<file path="src/rtl/update_point_batch.sv">
// Batched point integrator: gravity on y-velocity, Euler position step and damped
// reflection at the world bounds, processed one point at a time over three cycles.
module update_point_batch #(
   parameter int DT            = 1,
   parameter int POSITION_SIZE = 8,
   parameter int VELOCITY_SIZE = 8,
   parameter int NUM_POINTS    = 4,
   parameter int GRAVITY       = -1,
   parameter int DAMP_SHIFT    = 1,
   parameter int X_MIN         = -10,
   parameter int X_MAX         = 10,
   parameter int Y_MIN         = -10,
   parameter int Y_MAX         = 10
) (
   input  logic                            clk_in,
   input  logic                            rst_in,
   input  logic                            begin_in,
   input  logic signed [POSITION_SIZE-1:0] pos_x_in  [NUM_POINTS],
   input  logic signed [POSITION_SIZE-1:0] pos_y_in  [NUM_POINTS],
   input  logic signed [VELOCITY_SIZE-1:0] vel_x_in  [NUM_POINTS],
   input  logic signed [VELOCITY_SIZE-1:0] vel_y_in  [NUM_POINTS],
   input  logic        [NUM_POINTS-1:0]    pin_mask_in,
   output logic signed [POSITION_SIZE-1:0] new_pos_x [NUM_POINTS],
   output logic signed [POSITION_SIZE-1:0] new_pos_y [NUM_POINTS],
   output logic signed [VELOCITY_SIZE-1:0] new_vel_x [NUM_POINTS],
   output logic signed [VELOCITY_SIZE-1:0] new_vel_y [NUM_POINTS],
   output logic                            result_out,
   output logic                            busy_out
);

   typedef enum logic [2:0] {IDLE, VEL, POS, BOUND, DONE} state_t;

   localparam int IDX_W  = (NUM_POINTS > 1) ? $clog2(NUM_POINTS) : 1;
   localparam int SUM_W  = POSITION_SIZE + VELOCITY_SIZE + $clog2(DT + 1) + 2;
   localparam int VSUM_W = ((VELOCITY_SIZE > 32) ? VELOCITY_SIZE : 32) + 2;

   localparam logic signed [VSUM_W-1:0] V_HI = {{(VSUM_W-VELOCITY_SIZE+1){1'b0}}, {(VELOCITY_SIZE-1){1'b1}}};
   localparam logic signed [VSUM_W-1:0] V_LO = {{(VSUM_W-VELOCITY_SIZE+1){1'b1}}, {(VELOCITY_SIZE-1){1'b0}}};
   localparam logic signed [SUM_W-1:0]  P_HI = {{(SUM_W-POSITION_SIZE+1){1'b0}}, {(POSITION_SIZE-1){1'b1}}};
   localparam logic signed [SUM_W-1:0]  P_LO = {{(SUM_W-POSITION_SIZE+1){1'b1}}, {(POSITION_SIZE-1){1'b0}}};
   localparam logic signed [VSUM_W-1:0] GRAV_STEP = VSUM_W'(GRAVITY * DT);
   localparam logic signed [SUM_W-1:0]  DT_W      = SUM_W'(DT);
   localparam logic signed [POSITION_SIZE-1:0] X_LO = POSITION_SIZE'(X_MIN);
   localparam logic signed [POSITION_SIZE-1:0] X_HI = POSITION_SIZE'(X_MAX);
   localparam logic signed [POSITION_SIZE-1:0] Y_LO = POSITION_SIZE'(Y_MIN);
   localparam logic signed [POSITION_SIZE-1:0] Y_HI = POSITION_SIZE'(Y_MAX);

   function automatic logic signed [VELOCITY_SIZE-1:0] sat_v(input logic signed [VSUM_W-1:0] v);
      logic signed [VSUM_W-1:0] r;
      r = v;
      if (v > V_HI) r = V_HI;
      else if (v < V_LO) r = V_LO;
      return r[VELOCITY_SIZE-1:0];
   endfunction

   function automatic logic signed [POSITION_SIZE-1:0] sat_p(input logic signed [SUM_W-1:0] p);
      logic signed [SUM_W-1:0] r;
      r = p;
      if (p > P_HI) r = P_HI;
      else if (p < P_LO) r = P_LO;
      return r[POSITION_SIZE-1:0];
   endfunction

   // Negation is done wide so the most negative value saturates instead of wrapping.
   function automatic logic signed [VELOCITY_SIZE-1:0] reflect_v(input logic signed [VELOCITY_SIZE-1:0] v);
      logic signed [VSUM_W-1:0] w;
      w = VSUM_W'(v) >>> DAMP_SHIFT;
      return sat_v(-w);
   endfunction

   state_t                          state_reg, state_next;
   logic [IDX_W-1:0]                idx_reg;
   logic signed [POSITION_SIZE-1:0] px_reg [NUM_POINTS];
   logic signed [POSITION_SIZE-1:0] py_reg [NUM_POINTS];
   logic signed [VELOCITY_SIZE-1:0] vx_reg [NUM_POINTS];
   logic signed [VELOCITY_SIZE-1:0] vy_reg [NUM_POINTS];
   logic [NUM_POINTS-1:0]           pin_reg;
   logic signed [VELOCITY_SIZE-1:0] vy_step_reg;
   logic signed [POSITION_SIZE-1:0] px_step_reg, py_step_reg;

   logic [NUM_POINTS-1:0]           sel;
   logic signed [POSITION_SIZE-1:0] px_cur, py_cur, px_wb, py_wb;
   logic signed [VELOCITY_SIZE-1:0] vx_cur, vy_cur, vx_wb, vy_wb;
   logic                            pin_cur, last_point;

   for (genvar gi = 0; gi < NUM_POINTS; gi++) begin : g_sel
      assign sel[gi] = (idx_reg == IDX_W'(gi));
   end

   assign last_point = (idx_reg == IDX_W'(NUM_POINTS - 1));

   always_comb begin
      px_cur  = '0;
      py_cur  = '0;
      vx_cur  = '0;
      vy_cur  = '0;
      pin_cur = 1'b0;
      for (int i = 0; i < NUM_POINTS; i++) begin
         if (sel[i]) begin
            px_cur  = px_reg[i];
            py_cur  = py_reg[i];
            vx_cur  = vx_reg[i];
            vy_cur  = vy_reg[i];
            pin_cur = pin_reg[i];
         end
      end
   end

   always_comb begin
      px_wb = px_step_reg;
      vx_wb = vx_cur;
      py_wb = py_step_reg;
      vy_wb = vy_step_reg;
      if (px_step_reg < X_LO || px_step_reg > X_HI) begin
         px_wb = (px_step_reg < X_LO) ? X_LO : X_HI;
         vx_wb = reflect_v(vx_cur);
      end
      if (py_step_reg < Y_LO || py_step_reg > Y_HI) begin
         py_wb = (py_step_reg < Y_LO) ? Y_LO : Y_HI;
         vy_wb = reflect_v(vy_step_reg);
      end
      if (pin_cur) begin
         px_wb = px_cur;
         py_wb = py_cur;
         vx_wb = vx_cur;
         vy_wb = vy_cur;
      end
   end

   always_ff @(posedge clk_in) begin
      if (rst_in) state_reg <= IDLE;
      else        state_reg <= state_next;
   end

   always_comb begin
      state_next = state_reg;
      case (state_reg)
         IDLE:    if (begin_in) state_next = VEL;
         VEL:     state_next = POS;
         POS:     state_next = BOUND;
         BOUND:   state_next = last_point ? DONE : VEL;
         DONE:    state_next = IDLE;
         default: state_next = IDLE;
      endcase
   end

   // The final write-back is merged into the outputs so they are valid while result_out is high.
   always_ff @(posedge clk_in) begin
      if (rst_in) begin
         idx_reg     <= '0;
         pin_reg     <= '0;
         vy_step_reg <= '0;
         px_step_reg <= '0;
         py_step_reg <= '0;
         for (int i = 0; i < NUM_POINTS; i++) begin
            px_reg[i]    <= '0;
            py_reg[i]    <= '0;
            vx_reg[i]    <= '0;
            vy_reg[i]    <= '0;
            new_pos_x[i] <= '0;
            new_pos_y[i] <= '0;
            new_vel_x[i] <= '0;
            new_vel_y[i] <= '0;
         end
      end else begin
         case (state_reg)
            IDLE: if (begin_in) begin
               idx_reg <= '0;
               pin_reg <= pin_mask_in;
               for (int i = 0; i < NUM_POINTS; i++) begin
                  px_reg[i] <= pos_x_in[i];
                  py_reg[i] <= pos_y_in[i];
                  vx_reg[i] <= vel_x_in[i];
                  vy_reg[i] <= vel_y_in[i];
               end
            end
            VEL: vy_step_reg <= sat_v(VSUM_W'(vy_cur) + GRAV_STEP);
            POS: begin
               px_step_reg <= sat_p(SUM_W'(px_cur) + SUM_W'(vx_cur) * DT_W);
               py_step_reg <= sat_p(SUM_W'(py_cur) + SUM_W'(vy_step_reg) * DT_W);
            end
            BOUND: begin
               for (int i = 0; i < NUM_POINTS; i++) begin
                  if (sel[i]) begin
                     px_reg[i] <= px_wb;
                     py_reg[i] <= py_wb;
                     vx_reg[i] <= vx_wb;
                     vy_reg[i] <= vy_wb;
                  end
                  if (last_point) begin
                     new_pos_x[i] <= sel[i] ? px_wb : px_reg[i];
                     new_pos_y[i] <= sel[i] ? py_wb : py_reg[i];
                     new_vel_x[i] <= sel[i] ? vx_wb : vx_reg[i];
                     new_vel_y[i] <= sel[i] ? vy_wb : vy_reg[i];
                  end
               end
               if (!last_point) idx_reg <= idx_reg + IDX_W'(1);
            end
            default: ;
         endcase
      end
   end

   assign result_out = (state_reg == DONE);
   assign busy_out   = (state_reg != IDLE);

endmodule

</file>
<file path="config.mk">
export PLATFORM = ihp-sg13g2
export DESIGN_NAME = update_point_batch
export DESIGN_NICKNAME = d
export VERILOG_FILES = /design/src/rtl/update_point_batch.sv
export SDC_FILE = /design/constraint.sdc
export NUM_CORES = 1
export LEC_CHECK = 0
export ABC_AREA = 1
export BUFFER_PORTS_ARGS = -buffer_cell sg13g2_buf_1
export CAP_MARGIN = 15
export CELL_PAD_IN_SITES_DETAIL_PLACEMENT = 1
export CELL_PAD_IN_SITES_GLOBAL_PLACEMENT = 1
export CORE_MARGIN = 20
export CORE_UTILIZATION = 48
export DETAILED_ROUTE_END_ITERATION = 6
export HOLD_SLACK_MARGIN = 0.12
export PLACE_DENSITY_LB_ADDON = 0.1
export SLEW_MARGIN = 20
export SYNTH_ARGS = -nofsm -noshare
export SYNTH_HDL_FRONTEND = slang
export SYNTH_SLANG_ARGS = --single-unit
export TNS_END_PERCENT = 1
</file>
<file path="constraint.sdc">
create_clock -name clk_in -period 5.75 [get_ports clk_in]
set_clock_uncertainty 0.15 [all_clocks]
set_input_delay 1.15 -clock clk_in [delete_from_list [all_inputs] [get_ports clk_in]]
set_output_delay 1.15 -clock clk_in [all_outputs]
set_load 0.005 [all_outputs]
</file>
# Yosys cells after proc, flatten, opt, wreduce, memory -nomap -nowiden
# Memories as Yosys holds them, arrays and structs flattened.
# Index checks and enable logic that the tools add are counted.
[classes]
addsub = 6
n_lt_le_gt_ge = 14
n_eq_ne = 9
mux = 112
bitwise = 32
reduce_logical = 9
[op_table]
columns = ["op", "n"]
rows = [
  ["8-bit 2-to-1 mux", 80],
  ["34-bit by 8-bit > comparator with 1-bit output, second input constant", 2],
  ["34-bit by 8-bit < comparator with 1-bit output, second input constant", 2],
  ["7-bit negator with 34-bit output", 2],
  ["1-bit bitwise OR", 32],
  ["9-bit by 8-bit > comparator with 1-bit output, second input constant", 3],
  ["9-bit by 8-bit < comparator with 1-bit output, second input constant", 3],
  ["1-bit 2-to-1 mux", 26],
  ["8-bit by 8-bit adder with 9-bit output", 2],
  ["8-bit by 5-bit > comparator with 1-bit output, second input constant", 2],
  ["8-bit by 5-bit < comparator with 1-bit output, second input constant", 2],
  ["3-bit case mux with 4 select lines", 1],
  ["8-bit by 1-bit adder with 9-bit output, second input constant", 1],
  ["3-bit by 2-bit == test with 1-bit output, second input constant", 2],
  ["3-bit 2-to-1 mux", 2],
  ["2-bit == test, second input constant", 2],
  ["2-bit 2-to-1 mux", 2],
  ["2-bit != test, second input constant", 2],
  ["2-bit case mux with 2 select lines", 1],
  ["2-bit AND reduction", 2],
  ["3-bit by 1-bit == test with 1-bit output, second input constant", 1],
  ["3-bit == test, second input constant", 1],
  ["3-bit zero test", 1],
  ["3-bit AND reduction", 1],
  ["6 further kinds", 7],
]
[word_totals]
regBits = 161
mem_bits_rw = 128
input_bits = 135
out_inout_bits = 130
word_cells = 208
memories = 4
[mem_list]
columns = ["memory", "words", "width", "rd", "rd_clocked_by_memory_dff", "wr", "line_no", "source"]
rows = [
  ["px_reg", 4, 8, 4, 0, 4, "73", "logic signed [POSITION_SIZE-1:0] px_reg [NUM_POINTS];"],
  ["py_reg", 4, 8, 4, 0, 4, "74", "logic signed [POSITION_SIZE-1:0] py_reg [NUM_POINTS];"],
  ["vx_reg", 4, 8, 4, 0, 4, "75", "logic signed [VELOCITY_SIZE-1:0] vx_reg [NUM_POINTS];"],
  ["vy_reg", 4, 8, 4, 0, 4, "76", "logic signed [VELOCITY_SIZE-1:0] vy_reg [NUM_POINTS];"],
]

# Longest topological paths before layout
[depth]
word_depth = 12
mapped_depth = 21
ltp_nobuf = 20

# Worst setup path before layout
# No wires, ideal clock.
[synth_path]
path_kind = "input -> register"
startpoint = "in rst_in"
endpoint = "mem py_reg[0][5]"
setup_ns = 0.128
arrival_time_ns = 1.928
t_required_ns = 5.472
path_slack_ns = 3.544
cell_stages = 8
path_buffers = 3
path_cell_list = "buf_1 -> nor2_1 -> inv_1 -> a21oi_1 -> buf_1 -> buf_1 -> nand2_1 -> o21ai_1"
[synth_lines]
columns = ["element", "line_no", "source"]
rows = [
  ["start: declaration", "16", "input logic rst_in,"],
  ["end: declaration", "74", ""],
]

# Worst setup path after layout
[layout_path]
startpoint = "reg idx_reg[1]"
endpoint = "reg py_step_reg[0]"
[layout_between]
elab_chain_len = 9
elab_cells_between_ends = 13
classes_between = "add/sub: 1; order compare: 2; eq/ne: 3; mux: 6; reduce/logical: 1"
[layout_lines]
columns = ["element", "line_no", "source"]
rows = [
  ["start: declaration", "72", "logic [IDX_W-1:0] idx_reg;"],
  ["start signal: assignment", "197", "if (!last_point) idx_reg <= idx_reg + IDX_W'(1);"],
  ["2-bit zero test", "87", "assign sel[gi] = (idx_reg == IDX_W'(gi));"],
  ["8-bit 2-to-1 mux (3 in series)", "99", "if (sel[i]) begin"],
  ["8-bit 2-to-1 mux *", "99", ""],
  ["8-bit by 8-bit adder with 9-bit output *", "180", "py_step_reg <= sat_p(SUM_W'(py_cur) + SUM_W'(vy_step_reg) * DT_W);"],
  ["9-bit by 8-bit < comparator with 1-bit output", "60", "else if (p < P_LO) r = P_LO;"],
  ["8-bit 2-to-1 mux", "60", ""],
  ["8-bit 2-to-1 mux *", "59", "if (p > P_HI) r = P_HI;"],
  ["end signal: assignment", "180", ""],
  ["end: declaration", "79", "logic signed [POSITION_SIZE-1:0] px_step_reg, py_step_reg;"],
]
# Every way passes the cells marked *; elsewhere a longest branch is shown, timed or not.
# A chain may end at the register's enable or synchronous reset.

==> results.md <==
* I/O pin total at 265
* Worst slack at placement at 2.63 ns
* Clk root buf: buf_8
* Proportion of layout cells with a drive suffix above 1 at 0.0367
* Reg-to-Reg End: py_step_reg[0]$_SDFFE_PP0P_
* Post-route DRC at 0
* Synth Register Bits at 289
* Final Hold Viols at 0
* Drt wl/cell at 32.8 µm
* DP HPWL at 66.4 mm
* Max transition margin at 0.763
* Reg clk slew, reported paths at 0.03 ns
* Unrepaired setup endpoints after global routing: false
* Critical Path Max Stage Delay at 0.29 ns
* Sequential element share of the synthesized area at 0.525
* Setup-failing EPs final at 0
* Area delta synth->final at 22.6%
* Setup CP Type: register to register
* GRT Util Overall at 0.135
* TritonCTS clock tree: done
* Gr ovfl total at 0
* DP Cell Count at 2400
* H-tree levels at 3
* Hold slack final at 0.148 ns
* Final setup margin at 2.64 ns
* Post-Syn Area at 0.0270 mm²
* Clk Latency, worst-skew pair at 0.31 ns
* Clock sinks at 289
* Status: finished, final reports clean
* Worst vdd ir at 0.00434 V
* Vias in the first global route at 15000
* Hold Crit Class: register to register
* Core outline area at 0.0555 mm²
* Die height at 277 µm
* Upper clock frequency limit at 321 MHz
* Ant. Diodes at 0
* Hold path start: new_vel_y[26]$_SDFFE_PP0P_
* First-pass GRT wire length at 118 mm
* Final critical-path required period at 3.11 ns
* Power density cells at 154 mW/mm²
* Max-fanout violation count at 0
* Fin cells at 2451
* GP Congestion at 0.543
* Vias per cell at 5.84
* Startpoint Class: register
* Synth top area share at 0.525
* Final Max Tran Viols at 0
* Total leakage power at 1.29 µW
* Hold worst-path end: new_vel_y[26]$_SDFFE_PP0P_
* Post-route antenna net violation count at 0
* Die X at 277 µm
* DRT iter0 DRCs at 841
* Die area at 0.0768 mm²
* Pin count of the biggest net entering global routing at 9
* Critical Path Most Common Cell: nand2_1
* Resized Gates After CTS at 0
* Mapped Cells at 1816
* Via count at 14300
* Setup bufs post-CTS at 0
* Final net count at 2583
* CP max FO at 8
* Post-synthesis area per instance at 14.9 µm²
* TritonCTS Buffers at 46
* Largest cells by area after synthesis: dfrbpq_1, nand2_1, o21ai_1
* Worst Path Buf+Inv at 3
* Max Cap Viol at 0
* Post-synthesis cell type count at 29
* Yosys warns at 1
* Initial Utilization at 0.487
* Critical path data required time at 5.78 ns
* Initial DRT Pass Iterations at 5
* Crit Reg-Reg Startpoint: idx_reg[1]$_SDFFE_PP0P_
* Slowest CP cell: dfrbpq_1
* Commonest non-fill, non-tap cell in the layout: nand2_1
* Worst Setup SP: idx_reg[1]$_SDFFE_PP0P_
* TNS Setup at 0 ns
* Fin crit share at 0.541
* Buffers added on ports at 264
* Total Wirelength at 80.3 mm
* Hold_buf cts at 0
* R2R Setup Slk at 2.64 ns
* Top cell type by total area after synthesis: dfrbpq_1
* N_taps at 0
* Hold Path Stages at 2
* R2r worst-path depth at 20
* Row count at 62
* Core Util, Final at 0.597
* Nature of the critical path endpoint: register
* Most frequent cells in the layout: nand2_1, buf_1, dfrbpq_1, tiehi, o21ai_1
* Crit path max-delay family: simple AND/OR/NAND/NOR gates
* Initial antenna violation count at 0
* Slew @ Worst Pin at 0.595 ns
* Cells along the critical path: nor2_2 -> buf_1 -> buf_1 -> buf_1 -> a22oi_1 -> nand2_1 -> nor2_1 -> o21ai_1 -> nand2_1 -> nand2_1 -> nand2_1 -> nand2_1 -> nand2_1 -> nand2_1 -> nand2_1 -> nand2_2 -> nand2_2 -> nand3_1 -> nand2_1 -> a21oi_1
* Max Root-Sink Buffers at 3
* CP arrival at 3.14 ns
-- synthesized netlist by cell type --
| cell type | number |
|---|---|
| nand2_1 | 458 |
| xor2_1 | 11 |
| nor2b_2 | 2 |
| nor2_1 | 60 |
| nand2b_1 | 8 |
| nor2b_1 | 4 |
| a22oi_1 | 106 |
| o21ai_1 | 225 |
| nor3_1 | 9 |
| a221oi_1 | 7 |
| a21oi_2 | 8 |
| nand2_2 | 15 |
| and3_1 | 16 |
| nand4_1 | 1 |
| a21oi_1 | 179 |
| dfrbpq_1 | 289 |
| and2_1 | 2 |
| buf_4 | 3 |
| buf_1 | 115 |
| xnor2_1 | 19 |
| buf_16 | 2 |
| inv_1 | 163 |
| buf_8 | 6 |
| inv_2 | 7 |
| buf_2 | 8 |
| tiehi | 1 |
| a21o_1 | 2 |
| nor2_2 | 8 |
| nand3_1 | 82 |
-- metal layers --
| metal | routed length [µm] | vias up | global-route usage |
|---|---|---|---|
| Metal3 | 37500 | 375 | 0.224 |
| Metal2 | 39700 | 6684 | 0.322 |
| Metal1 | - | 7240 | - |
| Metal4 | 3070 | 8 | 0.00302 |
| Metal5 | 49 | - | 0 |
-- worst max-delay path by stage --
stage / slack (ns) / endpoint / cells past startpoint
CTS: 2.72 / py_step_reg[0]$_SDFFE_PP0P_ / 20
floorplan: 3.54 / py_reg[0][5]$_DFFE_PP_ / 8
finish: 2.64 / py_step_reg[0]$_SDFFE_PP0P_ / 20
detailed placement: 2.63 / px_reg[2][7]$_DFFE_PP_ / 12
global route: 2.42 / py_step_reg[4]$_SDFFE_PP0P_ / 20
global placement: 2.69 / vx_reg[2][7]$_DFFE_PP_ / 12
-- layout make-up --
class | count | area (µm²)
Clock buffer | 50 | 2070
Clock inverter | 1 | 5.44
Fill cell | 3925 | 22400
Inverter | 170 | 938
Multi-Input combinational cell | 1222 | 10700
Sequential cell | 289 | 14200
Tie cell | 289 | 2100
Timing Repair Buffer | 430 | 3120
-- worst register-to-register path, stage by stage, from the launching register on --
cell	delay [ns]
dfrbpq_1	0.29
nor2_2	0.15
buf_1	0.19
buf_1	0.26
buf_1	0.25
a22oi_1	0.20
nand2_1	0.20
nor2_1	0.14
o21ai_1	0.12
nand2_1	0.05
nand2_1	0.09
nand2_1	0.06
nand2_1	0.08
nand2_1	0.05
nand2_1	0.08
nand2_1	0.06
nand2_2	0.06
nand2_2	0.04
nand3_1	0.27
nand2_1	0.09
a21oi_1	0.09
-- cells by family (layout without fill, tap and decap cells) --
logic type | Yosys count | after routing | synth area share
other | 1 | 289 | 0.000269
AO/OA/AOI/OAI | 527 | 527 | 0.187
buffers and inverters | 304 | 651 | 0.0786
flip-flops | 289 | 289 | 0.525
XOR/XNOR | 30 | 30 | 0.0161
AND/OR/NAND/NOR | 665 | 665 | 0.193
-- through the flow --
step	instance area, µm²	total power (µW)
2_1_floorplan	29100	3150
3_3_place_gp	31000	3310
3_5_place_dp	31000	3330
4_1_cts	33100	5080
5_1_grt	33100	5210
6_report	33100	5090
-- power by group --
part           switching, µW  internal, µW
logic                    315           118
registers               58.2          2830
clock network            622          1150
Note: power is estimated with default switching activity, not from simulation.
